===== src/rtl/pipe_pkg.sv =====
// Shared pipeline-stage layout: widths, EX/ME field offsets and the stage-register state encoding.
// Purely declarative; no latency or flow control of its own.
package pipe_pkg;

    localparam int XLEN      = 32;
    localparam int MEM_LEN_W = 2;

    // Control payload bit positions (side-effect bits that must die on a bubble)
    localparam int CTRL_REG_W  = 0;
    localparam int CTRL_MEM_W  = 1;
    localparam int CTRL_MEM_R  = 2;
    localparam int CTRL_BRANCH = 3;
    localparam int STAGE_CTRL_W = 4;

    // Data payload field offsets; the top 3 bits are spare so every stage shares one 198-bit layout
    localparam int DATA_VAL_LSB       = 0;
    localparam int DATA_REG_DATA_LSB  = DATA_VAL_LSB + XLEN;
    localparam int DATA_MEM_ADDR_LSB  = DATA_REG_DATA_LSB + XLEN;
    localparam int DATA_MEM_DATA_LSB  = DATA_MEM_ADDR_LSB + XLEN;
    localparam int DATA_BRANCH_PC_LSB = DATA_MEM_DATA_LSB + XLEN;
    localparam int DATA_PC_LSB        = DATA_BRANCH_PC_LSB + XLEN;
    localparam int DATA_MEM_LEN_LSB   = DATA_PC_LSB + XLEN;
    localparam int DATA_MEM_UNS_BIT   = DATA_MEM_LEN_LSB + MEM_LEN_W;
    localparam int STAGE_DATA_W       = 198;

    typedef enum logic [1:0] {
        ST_EMPTY = 2'd0,
        ST_ONE   = 2'd1,
        ST_TWO   = 2'd2
    } state_t;

    function automatic logic [1:0] occ_of(input state_t s);
        logic [1:0] occ;
        occ = 2'd0;
        case (s)
            ST_ONE:  occ = 2'd1;
            ST_TWO:  occ = 2'd2;
            default: occ = 2'd0;
        endcase
        return occ;
    endfunction

endpackage


===== src/rtl/pipe_stage_skid_if.sv =====
// Valid/ready stream carrying one pipeline entry (ctrl + data); master drives valid/ctrl/data.
// No storage: latency 0, ready flows from slave back to master.
interface pipe_stage_skid_if
    import pipe_pkg::*;
#(
    parameter int CTRL_W = STAGE_CTRL_W,
    parameter int DATA_W = STAGE_DATA_W
);
    logic              valid;
    logic              ready;
    logic [CTRL_W-1:0] ctrl;
    logic [DATA_W-1:0] data;

    modport master (output valid, output ctrl, output data, input ready);
    modport slave  (input valid, input ctrl, input data, output ready);
endinterface


===== src/rtl/pipe_slot.sv =====
// One held pipeline entry; load captures ctrl/data, clear kills valid/ctrl but keeps data to avoid toggling.
// Latency 1 cycle; no flow control of its own, clear has priority over load.
module pipe_slot #(
    parameter int CTRL_W = 4,
    parameter int DATA_W = 198
) (
    input  logic              clk,
    input  logic              rst_n,
    input  logic              load,
    input  logic              clear,
    input  logic [CTRL_W-1:0] ctrl_d,
    input  logic [DATA_W-1:0] data_d,
    output logic              vld,
    output logic [CTRL_W-1:0] ctrl,
    output logic [DATA_W-1:0] data
);

    always_ff @(posedge clk or negedge rst_n) begin
        if (!rst_n) begin
            vld  <= 1'b0;
            ctrl <= '0;
            data <= '0;
        end else if (clear) begin
            vld  <= 1'b0;
            ctrl <= '0;
        end else if (load) begin
            vld  <= 1'b1;
            ctrl <= ctrl_d;
            data <= data_d;
        end
    end

endmodule


===== src/rtl/pipe_stage_skid.sv =====
// Pipeline stage register with flush and bubble gating; optional skid entry gives a registered in_ready.
// Latency 1 cycle; SKID=1 absorbs one entry under backpressure at full rate, SKID=0 passes out_ready through.
module pipe_stage_skid
    import pipe_pkg::*;
#(
    parameter int DATA_W = STAGE_DATA_W,
    parameter int CTRL_W = STAGE_CTRL_W,
    parameter bit SKID   = 1'b1
) (
    input  logic                      clk,
    input  logic                      rst_n,
    input  logic                      flush,
    pipe_stage_skid_if.slave          in_if,
    pipe_stage_skid_if.master         out_if,
    output logic [1:0]                occupancy
);

    state_t            state_q, state_d;
    logic              in_rdy;
    logic              in_xfer, out_xfer;
    logic              main_load, main_clear, skid_load, skid_clear, use_skid;
    logic              main_vld;
    logic [CTRL_W-1:0] main_ctrl, main_ctrl_d, skid_ctrl;
    logic [DATA_W-1:0] main_data, main_data_d, skid_data;

    assign in_xfer  = in_if.valid & in_rdy;
    assign out_xfer = main_vld & out_if.ready;

    always_ff @(posedge clk or negedge rst_n) begin
        if (!rst_n) begin
            state_q <= ST_EMPTY;
        end else begin
            state_q <= state_d;
        end
    end

    always_comb begin
        state_d    = state_q;
        main_load  = 1'b0;
        main_clear = 1'b0;
        skid_load  = 1'b0;
        skid_clear = 1'b0;
        use_skid   = 1'b0;
        if (flush) begin
            state_d    = ST_EMPTY;
            main_clear = 1'b1;
            skid_clear = 1'b1;
        end else begin
            case (state_q)
                ST_EMPTY: begin
                    if (in_xfer) begin
                        state_d   = ST_ONE;
                        main_load = 1'b1;
                    end
                end
                ST_ONE: begin
                    if (in_xfer && out_xfer) begin
                        main_load = 1'b1;
                    end else if (in_xfer) begin
                        state_d   = ST_TWO;
                        skid_load = 1'b1;
                    end else if (out_xfer) begin
                        state_d    = ST_EMPTY;
                        main_clear = 1'b1;
                    end
                end
                ST_TWO: begin
                    // in_ready is low here, so only the drain of main can happen
                    if (out_xfer) begin
                        state_d    = ST_ONE;
                        main_load  = 1'b1;
                        use_skid   = 1'b1;
                        skid_clear = 1'b1;
                    end
                end
                default: begin
                    state_d = ST_EMPTY;
                end
            endcase
        end
    end

    assign main_ctrl_d = use_skid ? skid_ctrl : in_if.ctrl;
    assign main_data_d = use_skid ? skid_data : in_if.data;

    pipe_slot #(.CTRL_W(CTRL_W), .DATA_W(DATA_W)) u_main (
        .clk    (clk),
        .rst_n  (rst_n),
        .load   (main_load),
        .clear  (main_clear),
        .ctrl_d (main_ctrl_d),
        .data_d (main_data_d),
        .vld    (main_vld),
        .ctrl   (main_ctrl),
        .data   (main_data)
    );

    generate
        if (SKID) begin : g_skid
            logic skid_vld;

            pipe_slot #(.CTRL_W(CTRL_W), .DATA_W(DATA_W)) u_skid (
                .clk    (clk),
                .rst_n  (rst_n),
                .load   (skid_load),
                .clear  (skid_clear),
                .ctrl_d (in_if.ctrl),
                .data_d (in_if.data),
                .vld    (skid_vld),
                .ctrl   (skid_ctrl),
                .data   (skid_data)
            );

            // Skid occupied <=> state TWO, so its valid flop doubles as the registered ready
            assign in_rdy = ~skid_vld;
        end else begin : g_noskid
            assign skid_ctrl = '0;
            assign skid_data = '0;
            assign in_rdy    = ~main_vld | out_if.ready;
        end
    endgenerate

    assign in_if.ready  = in_rdy;
    assign out_if.valid = main_vld;
    assign out_if.ctrl  = main_ctrl & {CTRL_W{main_vld}};
    assign out_if.data  = main_data;
    assign occupancy    = occ_of(state_q);

endmodule


===== src/flat_wrapper.sv =====
// flat-port wrapper written by rule: the top's interface ports become plain ports
module pipe_stage_skid_flat import pipe_pkg::*;
#(
    parameter int DATA_W = STAGE_DATA_W,
    parameter int CTRL_W = STAGE_CTRL_W,
    parameter bit SKID   = 1'b1
)
  (clk, rst_n, flush, occupancy, in_if_valid, in_if_ctrl, in_if_data, in_if_ready, out_if_valid, out_if_ctrl, out_if_data, out_if_ready);
  pipe_stage_skid_if #(.CTRL_W(CTRL_W), .DATA_W(DATA_W)) in_if_i ();
  pipe_stage_skid_if #(.CTRL_W(CTRL_W), .DATA_W(DATA_W)) out_if_i ();
  input  logic clk;
  input  logic rst_n;
  input  logic flush;
  output logic [1:0] occupancy;
  input wire logic [$bits(in_if_i.valid)-1:0] in_if_valid;
  input wire logic [$bits(in_if_i.ctrl)-1:0] in_if_ctrl;
  input wire logic [$bits(in_if_i.data)-1:0] in_if_data;
  output wire logic [$bits(in_if_i.ready)-1:0] in_if_ready;
  output wire logic [$bits(out_if_i.valid)-1:0] out_if_valid;
  output wire logic [$bits(out_if_i.ctrl)-1:0] out_if_ctrl;
  output wire logic [$bits(out_if_i.data)-1:0] out_if_data;
  input wire logic [$bits(out_if_i.ready)-1:0] out_if_ready;
  assign in_if_i.valid = in_if_valid;
  assign in_if_i.ctrl = in_if_ctrl;
  assign in_if_i.data = in_if_data;
  assign in_if_ready = in_if_i.ready;
  assign out_if_valid = out_if_i.valid;
  assign out_if_ctrl = out_if_i.ctrl;
  assign out_if_data = out_if_i.data;
  assign out_if_i.ready = out_if_ready;
  pipe_stage_skid #(.DATA_W(DATA_W), .CTRL_W(CTRL_W), .SKID(SKID)) u_core (.clk(clk), .rst_n(rst_n), .flush(flush), .in_if(in_if_i), .out_if(out_if_i), .occupancy(occupancy));
endmodule

===== config.mk =====
export PLATFORM = ihp-sg13g2
export DESIGN_NAME = pipe_stage_skid_flat
export DESIGN_NICKNAME = d
export VERILOG_FILES = /design/src/rtl/pipe_pkg.sv /design/src/rtl/pipe_stage_skid_if.sv /design/src/rtl/pipe_slot.sv /design/src/rtl/pipe_stage_skid.sv /design/src/flat_wrapper.sv
export SDC_FILE = /design/constraint.sdc
export NUM_CORES = 1
export LEC_CHECK = 0
export ABC_AREA = 1
export BUFFER_PORTS_ARGS = -buffer_cell sg13g2_buf_2
export CELL_PAD_IN_SITES_DETAIL_PLACEMENT = 1
export CELL_PAD_IN_SITES_GLOBAL_PLACEMENT = 1
export CORE_MARGIN = 20
export CORE_UTILIZATION = 35
export CTS_CLUSTER_DIAMETER = 150
export DETAILED_ROUTE_END_ITERATION = 8
export GPL_TIMING_DRIVEN = 0
export PLACE_DENSITY = 0.63
export SETUP_SLACK_MARGIN = 0.02
export SLEW_MARGIN = 20
export SYNTH_ARGS = -nofsm -noshare
export SYNTH_HDL_FRONTEND = slang
export SYNTH_HIERARCHICAL = 1
export SYNTH_SLANG_ARGS = --single-unit

===== constraint.sdc =====
create_clock -name clk -period 2 [get_ports clk]
set_clock_uncertainty 0.1 [all_clocks]
set_input_delay 0.3 -clock clk [delete_from_list [all_inputs] [get_ports clk]]
set_output_delay 0.3 -clock clk [all_outputs]
set_load 0.005 [all_outputs]

Yosys cells after proc, flatten, opt, wreduce, memory -nomap -nowiden
Cells that the tools add are included.

Equality and inequality tests: 6. Mux-type cells: 33. Reductions and logical operators: 7. Bitwise gates (word level): 6.

Operator list (number): 198-bit two-way mux (1); 4-bit two-way mux (5); 1-bit two-way mux (18); 2-bit two-way mux (6); 3-bit by 2-bit != test with 1-bit output (second input constant) (2); 2-bit one-hot mux with 3 select lines (1); 4-bit bitwise AND (1); 4-bit by 2-bit != test with 1-bit output (second input constant) (1); 2-bit one-hot mux with 2 select lines (1); 2-bit AND reduction (2); 4-bit AND reduction (1); 2-bit nonzero test (2); 3-bit != test (second input constant) (1); 1-bit NOT (3); 1-bit one-hot mux with 3 select lines (1); 1-bit bitwise AND (2); 2-bit by 1-bit == test with 1-bit output (second input constant) (1); 2-bit == test (second input constant) (1); 2-bit zero test (1); 1-bit logical AND (1).

Input port bits: 207. Bits in registers: 408. Output and inout bits: 206.

Logic depth before layout (Yosys ltp)
Gate-level depths: netlist of the first run.

Depth in word-level cells: 8. Depth in mapped cells: 14. Mapped depth without buffers: 8.

By module
Netlist of the first run, hierarchy kept.

Modules (own cells, without submodules): pipe_slot (instances 2, cells each 881, area each 15634.7 µm², seq. area each 9944.7 µm²); pipe_stage_skid (instances 1, cells each 266, area each 4991.4 µm², seq. area each 98.0 µm²).

Worst setup path after synthesis of the first run
No wires, ideal clock.

Path type: input-to-reg. Start point: input out_if_ready. End point: register u_core.u_main.data[100]. Arrival time: 1319 ps. Cell stages on the path: 14. Slack: 462 ps. Required time: 1781 ps. Path through: nand2_2 nor3_2 nand2_2 buf_8 buf_16 buf_16 o21ai_1 buf_8 nand2_2 buf_8 buf_16 buf_8 nand2_1 nand2_1.

Elaborated cells on any way between the ends: 15. Those cells by class: mux: 11; bitwise: 2; reduce/logical: 2.

RTL lines: from (decl) (line flat_wrapper.sv:22) `input wire logic [$bits(out_if_i.ready)-1:0] out_if_ready;`; 1-bit bitwise AND * (line pipe_stage_skid.sv:27) `assign out_xfer = main_vld & out_if.ready;`; 1-bit logical AND (line pipe_stage_skid.sv:57) `if (in_xfer && out_xfer) begin`; 1-bit two-way mux (line pipe_stage_skid.sv:57); 1-bit one-hot mux with 3 select lines * (line pipe_stage_skid.sv:49) `case (state_q)`; 1-bit two-way mux * (line pipe_stage_skid.sv:44) `if (flush) begin`; net u_core.main_load (line pipe_stage_skid.sv:21) `logic main_load, main_clear, skid_load, skid_clear, use_skid;`; 2-bit AND reduction (no source line) *; to (signal assigned) (line pipe_slot.sv:29) `data <= data_d;`; to (decl) (line pipe_slot.sv:15) `output logic [DATA_W-1:0] data`.

The timed path passes the listed nets; every way through them passes the cells marked *. A chain may end at the register's enable or synchronous reset.

Worst setup path after layout of the first run
Start point: register u_core.u_main.vld. End point: register u_core.u_main.data[86].

Elaborated cells on any way between the ends: 15. Those cells by class: mux: 11; bitwise: 2; reduce/logical: 2.

RTL lines: from (decl) (line pipe_slot.sv:13) `output logic vld,`; from (signal assigned) (line pipe_slot.sv:20) `vld <= 1'b0;`; from (signal assigned) (line pipe_slot.sv:24) `vld <= 1'b0;`; from (signal assigned) (line pipe_slot.sv:27) `vld <= 1'b1;`; 1-bit bitwise AND (line pipe_stage_skid.sv:27); 1-bit two-way mux (line pipe_stage_skid.sv:69) `if (out_xfer) begin`; 1-bit two-way mux (line pipe_stage_skid.sv:49); 1-bit two-way mux (line pipe_stage_skid.sv:44); 198-bit two-way mux (line pipe_stage_skid.sv:84) `assign main_data_d = use_skid ? skid_data : in_if.data;`; net u_core.main_data_d[86] (line pipe_stage_skid.sv:24) `logic [DATA_W-1:0] main_data, main_data_d, skid_data;`.

The timed path passes the listed nets, and every way through them passes these cells.

==> flow_summary.ini, run 1 <==
[critical_path]
end_kind = register
crit_type = reg2reg
cp-start-kind = register
critPathRequiredTime_ns = 2.07
cp_max_fo = 8
arrival_ns = 1.95

[floorplanning]
core_sq_um = 102100
taps = 0
initial_core_util_pct = 35.51
row_count = 84
die_w_microns = 361.9
die_h_microns = 361.9
io_pins = 413
fp.dieArea_sq_um = 131000

[routing]
ant_nets = 0
metal2_length_microns = 49000
via_per_inst = 5.992
routed-wl-metal4_microns = 439
avgRoutedWirePerCell_microns = 36.91
postRouteWirelength_microns = 101000
wl_metal3_microns = 51530
vias = 16400
drcViolationCount = 0
drt_first_pass_iters = 4
drtIter0Drc = 538

[placed_design]
post_dp_cell_area_sq_um = 41610
gp_congestion = 0.5803
numPortBuffers = 412
dp_hpwl_microns = 81030
numPlacedInstances = 2662

[power_and_ir_drop]
p_comb_share_pct = 14.4
leakage_nw = 3664
clockPowerShare_pct = 26.3
power_density_nw_per_um2 = 615.5
ir_drop_mv = 12.00
report.power.total_mw = 27.64
p_sw_share_pct = 20.61
pwr-share-seq_pct = 59.3
p_int_mw = 21.94
power_switching_mw = 5.696

[yosys]
syn_area_sq_um = 36260
syn_nets = 2235
syn_area_per_cell_sq_um = 17.88
synth.yosys.seq_area_share_pct = 55.12
yosys_warnings = 6
syn_inst = 2028
yosysUniqueCellTypes = 20
synth_seq_cells = 408

[run]
maxCapViolCount = 0

[clocking]
cts_root_buf = buf_16
clkLatencyLatePin_ns = 0.29
clock_sinks = 408
cts_buffer_depth = 3
htreeDepth = 3
cts_buffers = 60
cts_tree = built
path_clk_slew_ns = 0.03

[layout]
utilization_pct = 43.97
n_fill_cell = 6916
antenna_cells = 0
synthToLayoutAreaGrowth_pct = 23.81
drive_gt1_share_pct = 24.60
final_cell_mix = 821 x nand2_1, 520 x buf_2, 407 x dfrbpq_1
final_nets = 2940
final_common_cell = nand2_1
final_area_sq_um = 44900
final_cells = 2736

[grt]
grt_pass1_vias = 18440
grt.total_usage_pct = 9.886
grt-ovfl-total = 0
grt_max_degree = 9
antenna_found_initial = 1
grt_pass1_wl_microns = 147200

[timing]
slew_violations = 0
fmax_mhz = 534.0
worstMarginPinSlew_ns = 0.3520
timing.final.crit_period_ns = 1.873
setup_viol = 0
drv_fanout = 0
slew_headroom_pct = 85.96
period_share_pct = 93.64
rsz0062_at_grt = false
hold_violations = 0

[status]
status = complete, no violations

[worst_hold_path]
hold_class = in2reg
cells by family (layout without fill, tap and decap cells):
kind of cell | count (synthesis) | after routing | synth area share (%)
simple gates | 1240 | 1240 | 26.95
flops | 408 | 408 | 55.12
mux | 202 | 202 | 10.11
buf+inv | 173 | 881 | 7.701
compound gates | 5 | 5 | 0.1251
flip-flops by register name (all words and copies together) (netlist names):
register and cells:
u_core/g_skid.u_skid/ctrl 4, u_core/g_skid.u_skid/data 198, u_core/state_q 2, u_core/u_main/vld 1
u_core/u_main/data 198, u_core/g_skid.u_skid/vld 1, u_core/u_main/ctrl 4
worst max-delay path, cell delays in order, from the launching register on:
cell and delay, ns:
dfrbpq_2 0.19, nand2_2 0.07, nor3_2 0.13, nand2_2 0.07, buf_8 0.09, buf_1 0.10
buf_16 0.10, buf_4 0.18, buf_16 0.12, buf_1 0.20, mux2_1 0.19, nand3_1 0.13
nand2_1 0.06
layout make-up:
cell class | count | area [sq um] | share of cell area (%)
Multi-Input combinational cell | 1447 | 13490 | 30.05
Clock buffer | 65 | 2948 | 6.567
Timing Repair Buffer | 643 | 5652 | 12.59
Inverter | 16 | 99.79 | 0.2223
Sequential cell | 408 | 19990 | 44.52
Buffer | 157 | 2714 | 6.046
cell usage after synthesis, drive strengths merged:
master	count	share of area, %
nor3	2	0.070
nor2	4	0.080
nand3b	1	0.035
nand2b	1	0.025
inv	16	0.28
nand3	405	10
nand2	826	17
buf	157	7.4
o21ai	5	0.13
nand4	1	0.030
dfrbpq	408	55
mux2	202	10
repair_timing:
item | CTS | global route
hold endpoints to repair | 0 | 1
setup buffers | 3 | 5
endpoints found under the setup margin | 358 | 266
gates resized for setup | 24 | 33
hold buffers | 0 | 1
pin swaps | 1 | 1
power by group through the flow:
| stage | clock network, mW | logic (mW) | registers [mW] |
|---|---|---|---|
| 5_1_grt | 7.62 | 4.53 | 16.6 |
| 6_report | 7.27 | 3.98 | 16.4 |
| 3_3_place_gp | 0 | 3.77 | 16.6 |
| 3_5_place_dp | 0 | 4.02 | 16.5 |
| 2_1_floorplan | 0 | 1.79 | 16.2 |
| 4_1_cts | 7.33 | 4.04 | 16.4 |
path summary, 6_finish.rpt:
path | start | end | slack [ns] | cells after the start
setup / recovery | u_core/u_main/vld$_DFFE_PN0P_ | u_core/u_main/data[86]$_DFFE_PN0P_ | 0.13 | 12
hold / removal | in_if_data[74] | u_core/g_skid.u_skid/data[74]$_DFFE_PN0P_ | 0.09 | 3
setup reg to reg | u_core/u_main/vld$_DFFE_PN0P_ | u_core/u_main/data[86]$_DFFE_PN0P_ | 0.13 | 12
hold reg to reg | u_core/g_skid.u_skid/ctrl[1]$_DFFE_PN0P_ | u_core/g_skid.u_skid/ctrl[1]$_DFFE_PN0P_ | 0.18 | 2
max in group asynchronous | rst_n | u_core/u_main/data[186]$_DFFE_PN0P_ | 0.29 | 6
min in group asynchronous | rst_n | u_core/u_main/data[3]$_DFFE_PN0P_ | 0.57 | 3
metrics by stage:
step | setup slack [ns] | TNS [ns] | hold slack (ns)
CTS | 0.01433 | 0 | 0.01185
detailed placement | -1.008 | -163.63 | 0.1782
finish | 0.1272 | 0 | 0.09163
global route | 0.02624 | 0 | 0.007359
floorplan | 0.4620 | 0 | 0.1643
global placement | -4.008 | -1535.50 | 0.1747
layer usage:
layer,GRT usage (%),share of wire [%],vias to the layer above
Metal1,-,-,8445
Metal2,21.49,49,7857
Metal3,18.28,51,89
Metal4,0,0.43,4
Metal5,0,0.012,-
Note: power is estimated with default switching activity, not from simulation.
==> run 2: changes to the inputs <==
--- a/config.mk
+++ b/config.mk
@@ -14,10 +14,10 @@
 export CTS_CLUSTER_DIAMETER = 150
 export DETAILED_ROUTE_END_ITERATION = 8
 export GPL_TIMING_DRIVEN = 0
-export PLACE_DENSITY = 0.63
+export HOLD_SLACK_MARGIN = 0.15
+export PLACE_DENSITY = 0.65
 export SETUP_SLACK_MARGIN = 0.02
 export SLEW_MARGIN = 20
 export SYNTH_ARGS = -nofsm -noshare
 export SYNTH_HDL_FRONTEND = slang
-export SYNTH_HIERARCHICAL = 1
 export SYNTH_SLANG_ARGS = --single-unit
==> run 2 against run 1 <==
Net effect:
- design area up 1.2%
- highest routed layer is now Metal4
- fmax grew 1.0%
- clock-buffer cell count unchanged
- hold slack improved by 0.098 ns
==> flow_summary.ini, run 2 <==
[layout]
utilization_pct = 47.79
reg_top3 = u_core.g_skid.u_skid.data: 198 flops, u_core.u_main.data: 198 flops
final_nets = 3102
final_cell_mix = 486 x buf_2, 427 x nand2_1, 408 x dfrbpq_1
n_fill_cell = 6348
final_common_cell = buf_2
final_cells = 2898
antenna_cells = 0
drive_gt1_share_pct = 24.02
synthToLayoutAreaGrowth_pct = 34.32

[timing]
drv_fanout = 0
timing.final.crit_period_ns = 1.854
hold_violations = 0
period_share_pct = 92.70
slew_violations = 0
fmax_mhz = 539.4
rsz0062_at_grt = true
setup_viol = 0
worstMarginPinSlew_ns = 0.3118
slew_headroom_pct = 87.56
hold_ws_ns = 0.1897
finalSetupTns_ns = 0

[routing]
drcViolationCount = 0
postRouteWirelength_microns = 98050
vias = 16920
drt_first_pass_iters = 4
avgRoutedWirePerCell_microns = 33.84
via_per_inst = 5.839
ant_nets = 0
drtIter0Drc = 774

[floorplanning]
io_pins = 413
fp.dieArea_sq_um = 123100
die_h_microns = 350.9
taps = 0
die_w_microns = 350.9
core_sq_um = 95090
initial_core_util_pct = 35.58
row_count = 81

[clocking]
htreeDepth = 3
cts_root_buf = buf_16
cts_buffer_depth = 3
clkLatencyLatePin_ns = 0.30
cts_buffers = 60
clock_sinks = 408
path_clk_slew_ns = 0.03
cts_tree = built

[critical_path]
cp-start-kind = register
arrival_ns = 1.91
critPathMaxStageDelay_ns = 0.21
crit_top_cell = buf_8
critPathRequiredTime_ns = 2.06
crit_type = reg2reg
slowest_stage = dfrbpq_1
end_kind = register
path_cells = inv_1, nand2_2, nor2_2, nand2_1, buf_4, nand2_2, buf_8, buf_4, buf_8, buf_2, buf_8, buf_2, a21oi_1
cp_max_fo = 8

[yosys]
yosys.area_share.simple_pct = 14.06
syn_area_sq_um = 33830
synth_seq_cells = 408
yosysMostFrequentCell = nand2_1
syn_inst = 2015
yosys_warnings = 1
syn_nets = 2222
yosysTopAreaCellShare_pct = 59.08
synth-compound-area-share_pct = 16.62
synth.area.mux_share_pct = 0.1073
yosysUniqueCellTypes = 22
synth.yosys.seq_area_share_pct = 59.08
ys_top_cells_by_area = dfrbpq_1 59%, o21ai_1 11%, nand2_1 9.2%
syn_area_per_cell_sq_um = 16.79
synth_comb_area_leader = compound AO/OA/AOI/OAI gates
synth_commonest_cells = 427 x nand2_1, 408 x dfrbpq_1, 397 x o21ai_1
synth_xor_area_share_pct = 0
yosysTopAreaCell = dfrbpq_1
synth_flop_cell = dfrbpq_1

[placed_design]
dp_hpwl_microns = 75710
gp_congestion = 0.5721
numPlacedInstances = 2628
numPortBuffers = 412

[grt]
grt-ovfl-total = 0
grt_max_degree = 9
grt_pass1_wl_microns = 144600
grt_pass1_vias = 18810
antenna_found_initial = 0
grt.total_usage_pct = 10.16

[power_and_ir_drop]
leakage_nw = 3214
report.power.total_mw = 30.85
ir_drop_mv = 16.63
power_density_nw_per_um2 = 678.8

[run]
maxCapViolCount = 0

[worst_hold_path]
hold_class = reg2reg

[status]
status = complete, no violations
run 2: cell count changes after synthesis, sizes merged:
cell,previous run,this run
buf,157,136
mux2,202,2
o21ai,5,397
nand3b,1,0
nor2,4,207
or2,0,1
nand3,405,6
a22oi,0,4
inv,16,219
nand4,1,3
nor3,2,0
a21oi,0,200
nand2,826,430
nor2b,0,1
run 2: cell families (layout without fill, tap and decap cells):
| logic type | Yosys count | in the layout |
|---|---|---|
| AND/OR/NAND/NOR | 649 | 649 |
| multiplexers | 2 | 2 |
| flip-flops | 408 | 408 |
| buffers and inverters | 355 | 1238 |
| AO/OA/AOI/OAI | 601 | 601 |
run 2: worst paths after layout:
kind	from	end	slack, ns	cells past startpoint
min in group asynchronous	rst_n	u_core.u_main.vld$_DFFE_PN0P_	0.63	3
max in group asynchronous	rst_n	u_core.u_main.data[176]$_DFFE_PN0P_	0.19	7
min reg2reg	u_core.g_skid.u_skid.data[129]$_DFFE_PN0P_	u_core.g_skid.u_skid.data[129]$_DFFE_PN0P_	0.19	2
max reg2reg	u_core.state_q[0]$_DFFE_PN0P_	u_core.u_main.data[165]$_DFFE_PN0P_	0.15	13
min	u_core.g_skid.u_skid.data[129]$_DFFE_PN0P_	u_core.g_skid.u_skid.data[129]$_DFFE_PN0P_	0.19	2
max	u_core.state_q[0]$_DFFE_PN0P_	u_core.u_main.data[165]$_DFFE_PN0P_	0.15	13
run 2: critical path, delay by kind of cell (launching register included):
family,cells,cell delay [ns]
AOI/OAI and AO/OA,1,0.11
DFF,1,0.21
and+or+nand+nor,4,0.30
buffers and inverters,8,0.97
run 2: what timing repair did:
item | in CTS | in global routing
setup buffers | 1 | 1
pin swaps | 1 | 4
gates resized for setup | 22 | 33
hold buffers | 203 | 0
hold endpoints to repair | 263 | 0
setup endpoints to repair | 340 | 239
run 2: power breakdown:
| part | total (mW) | switching, mW | internal, mW |
|---|---|---|---|
| Sequential | 17.7 | 1.43 | 16.2 |
| Clock | 7.26 | 2.54 | 4.72 |
| Combinational | 5.91 | 3.06 | 2.85 |
| Total | 30.8 | 7.03 | 23.8 |
run 2: stage by stage:
stage,area [sq um],setup WS (ns)
after detailed placement,39030,-0.7465
after CTS,45360,0.02854
after global routing,45450,0.01790
after floorplan,33830,0.7280
final,45450,0.1459
after global placement,37570,-3.910
run 2: area by class of cell:
class	instances	area [sq um]	share of cell area (%)
sequential	408	19990	43.98
timing repair buffer	818	8655	19.04
clock buffer	65	2948	6.488
multi-input combinational	1252	10420	22.94
inverter	219	1196	2.631
buffer	136	2235	4.919
run 2: metal layers:
layer / vias to the layer above / wire [microns] / global-route usage (%)
Metal1: 8560 / - / -
Metal2: 8181 / 51740 / 24.56
Metal3: 181 / 44960 / 16.77
Metal4: 0 / 1359 / 0.05155
Metal5: - / 0 / 0
==> run 3: changes to the inputs <==
--- a/config.mk
+++ b/config.mk
@@ -5,7 +5,7 @@
 export SDC_FILE = /design/constraint.sdc
 export NUM_CORES = 1
 export LEC_CHECK = 0
-export ABC_AREA = 1
+export ABC_AREA = 0
 export BUFFER_PORTS_ARGS = -buffer_cell sg13g2_buf_2
 export CELL_PAD_IN_SITES_DETAIL_PLACEMENT = 1
 export CELL_PAD_IN_SITES_GLOBAL_PLACEMENT = 1
@@ -15,7 +15,7 @@
 export DETAILED_ROUTE_END_ITERATION = 8
 export GPL_TIMING_DRIVEN = 0
 export HOLD_SLACK_MARGIN = 0.15
-export PLACE_DENSITY = 0.65
+export PLACE_DENSITY = 0.61
 export SETUP_SLACK_MARGIN = 0.02
 export SLEW_MARGIN = 20
 export SYNTH_ARGS = -nofsm -noshare
==> constraint.sdc (replaced) <==
create_clock -name clk -period 2 [get_ports clk]
set_clock_uncertainty 0.1 [all_clocks]
set_input_delay 0.1 -clock clk [delete_from_list [all_inputs] [get_ports clk]]
set_output_delay 0.1 -clock clk [all_outputs]
set_load 0.005 [all_outputs]
==> run 3 against run 2 <==
Net effect:
- combinational power decreased by 30%
- fmax is 0.68% lower
- worst setup slack got worse by 0.013 ns
- cell count shrank 32%
- highest routed layer is now Metal5
==> flow_summary.ini, run 3 <==
[floorplanning]
die_h_microns = 349.4
taps = 0
core_sq_um = 94650
fp.dieArea_sq_um = 122000
row_count = 81
initial_core_util_pct = 35.39
die_w_microns = 349.4
io_pins = 413

[timing]
worstMarginPinSlew_ns = 0.2920
timing.final.crit_period_ns = 1.867
fmax_mhz = 535.7
slew_headroom_pct = 88.36
setup_viol = 0
rsz0062_at_grt = false
hold_violations = 0
slew_violations = 0
hold_ws_ns = 0.1797
period_share_pct = 93.34
drv_fanout = 0

[routing]
postRouteWirelength_microns = 79210
vias = 11790
avgRoutedWirePerCell_microns = 40.42
drtIter0Drc = 312
drt_first_pass_iters = 4
drcViolationCount = 0
via_per_inst = 6.015
ant_nets = 0

[yosys]
syn_nets = 1345
ys_top_cells_by_area = dfrbpq_1 60%, mux2_1 32%, buf_16 4.9%
yosysUniqueCellTypes = 26
yosysMostFrequentCell = mux2_1
yosysTopAreaCellShare_pct = 59.68
yosys_warnings = 1
syn_area_per_cell_sq_um = 29.43
synth_commonest_cells = 594 x mux2_1, 408 x dfrbpq_1, 36 x buf_16
synth.yosys.seq_area_share_pct = 59.68
syn_area_sq_um = 33490
yosysTopAreaCell = dfrbpq_1
synth_flop_cell = dfrbpq_1
synth_seq_cells = 408
syn_inst = 1138

[power_and_ir_drop]
p_sw_share_pct = 17.93
leakage_nw = 3419
ir_drop_mv = 5.863
pwr-share-seq_pct = 58.7
p_comb_share_pct = 15.1
clockPowerShare_pct = 26.2
p_int_mw = 22.53
power_density_nw_per_um2 = 611.6
report.power.total_mw = 27.45
power_switching_mw = 4.922

[placed_design]
dp_hpwl_microns = 61050
post_dp_cell_area_sq_um = 38230
gp_congestion = 0.5657
numPortBuffers = 412

[grt]
grt_max_degree = 9
grt_pass1_wl_microns = 114900
grt_pass1_vias = 13800
grt.total_usage_pct = 8.315
grt-ovfl-total = 0
antenna_found_initial = 0

[critical_path]
rr_worst_depth = 13
cp_max_fo = 8
critPathMaxStageDelay_ns = 0.19
cp-start-kind = register
path_cells = buf_8, and2_1, buf_8, buf_2, nand2b_2, a22oi_1, nor2_2, buf_8, buf_16, buf_8, buf_16, buf_2, mux2_1
slowest_stage = dfrbpq_1
crit_type = reg2reg
crit_top_cell = buf_8
end_kind = register
arrival_ns = 1.94
critPathRequiredTime_ns = 2.07

[clocking]
cts_root_buf = buf_16
cts_buffer_depth = 3
cts_tree = built
post-cts-setup-buffer-count = 0
path_clk_slew_ns = 0.02
clkLatencyLatePin_ns = 0.29
htreeDepth = 3
cts_buffers = 60
clock_sinks = 408

[worst_hold_path]
hold_depth = 2
hold_class = reg2reg

[layout]
synthToLayoutAreaGrowth_pct = 34.01
reg_top3 = u_core.g_skid.u_skid.data: 198 flops, u_core.u_main.data: 198 flops
n_fill_cell = 5602
final_common_cell = mux2_1
antenna_cells = 0
final_area_sq_um = 44890
utilization_pct = 47.43
final_nets = 2164
drive_gt1_share_pct = 30.71
final_cell_mix = 594 x mux2_1, 436 x buf_2, 408 x dfrbpq_1

[run]
maxCapViolCount = 0

[status]
status = complete, no violations
-- run 3: worst paths after layout --
kind                       slack [ns]                               from                                  end
setup / recovery                 0.13      u_core.u_main.vld$_DFFE_PN0P_  u_core.u_main.data[121]$_DFFE_PN0P_
setup reg to reg                 0.13      u_core.u_main.vld$_DFFE_PN0P_  u_core.u_main.data[121]$_DFFE_PN0P_
max in group asynchronous        0.35                              rst_n   u_core.u_main.data[16]$_DFFE_PN0P_
hold reg to reg                  0.18  u_core.u_main.ctrl[1]$_DFFE_PN0P_    u_core.u_main.ctrl[1]$_DFFE_PN0P_
min in group asynchronous        0.50                              rst_n  u_core.u_main.data[113]$_DFFE_PN0P_
hold / removal                   0.18  u_core.u_main.ctrl[1]$_DFFE_PN0P_    u_core.u_main.ctrl[1]$_DFFE_PN0P_
-- run 3: routing by layer --
layer / track usage, % / up-vias / wire (microns)
Metal1: - / 6088 / -
Metal2: 20.35 / 5661 / 42840
Metal3: 13.57 / 39 / 35870
Metal4: 0 / 2 / 401
Metal5: 0 / - / 100
-- run 3: logic make-up after synthesis --
kind of cell,after synthesis,synth area share [%]
AOI/OAI and AO/OA,19,0.5577
xor gates and xnor gates,1,0.04334
buffers and inverters,81,6.576
DFF,408,59.68
muxes,594,32.18
and+or+nand+nor,35,0.9697
-- run 3: layout make-up --
cell class                      count  area [sq um]  area share [%]
Buffer                             73          2159           4.810
Clock buffer                       65          2948           6.569
Inverter                            8         43.55         0.09701
Multi-Input combinational cell    649         11310           25.19
Sequential cell                   408         19990           44.53
Timing Repair Buffer              757          8441           18.80
-- run 3: critical path, delay by kind of cell (launching register included) --
family / cells / cell delay [ns]
compound gates: 1 / 0.08
buf+inv: 8 / 0.87
flops: 1 / 0.19
mux: 1 / 0.19
simple gates: 3 / 0.30
-- run 3: per-stage QoR --
step | setup WS, ns | setup TNS [ns] | cells
CTS | 0.05397 | 0 | 1960
global placement | -3.808 | -1418.65 | 1550
floorplan | 0.6300 | 0 | 1138
detailed placement | -0.7525 | -162.31 | 1687
global route | 0.01997 | 0 | 1960
finish | 0.1332 | 0 | 1960
-- run 3: what timing repair did --
action | in CTS | in global routing
hold buffers | 208 | 0
setup endpoints to repair | 327 | 176
resized for setup | 60 | 27
hold endpoints to repair | 409 | 0
-- run 3: power by group through the flow --
stage,clock network (mW),logic (mW),registers [mW]
after floorplan,0,2.11,15.9
after CTS,7.28,4.19,16.1
final,7.20,4.14,16.1
after global placement,0,3.73,16.3
after detailed placement,0,3.90,16.2
after global routing,7.58,4.50,16.3
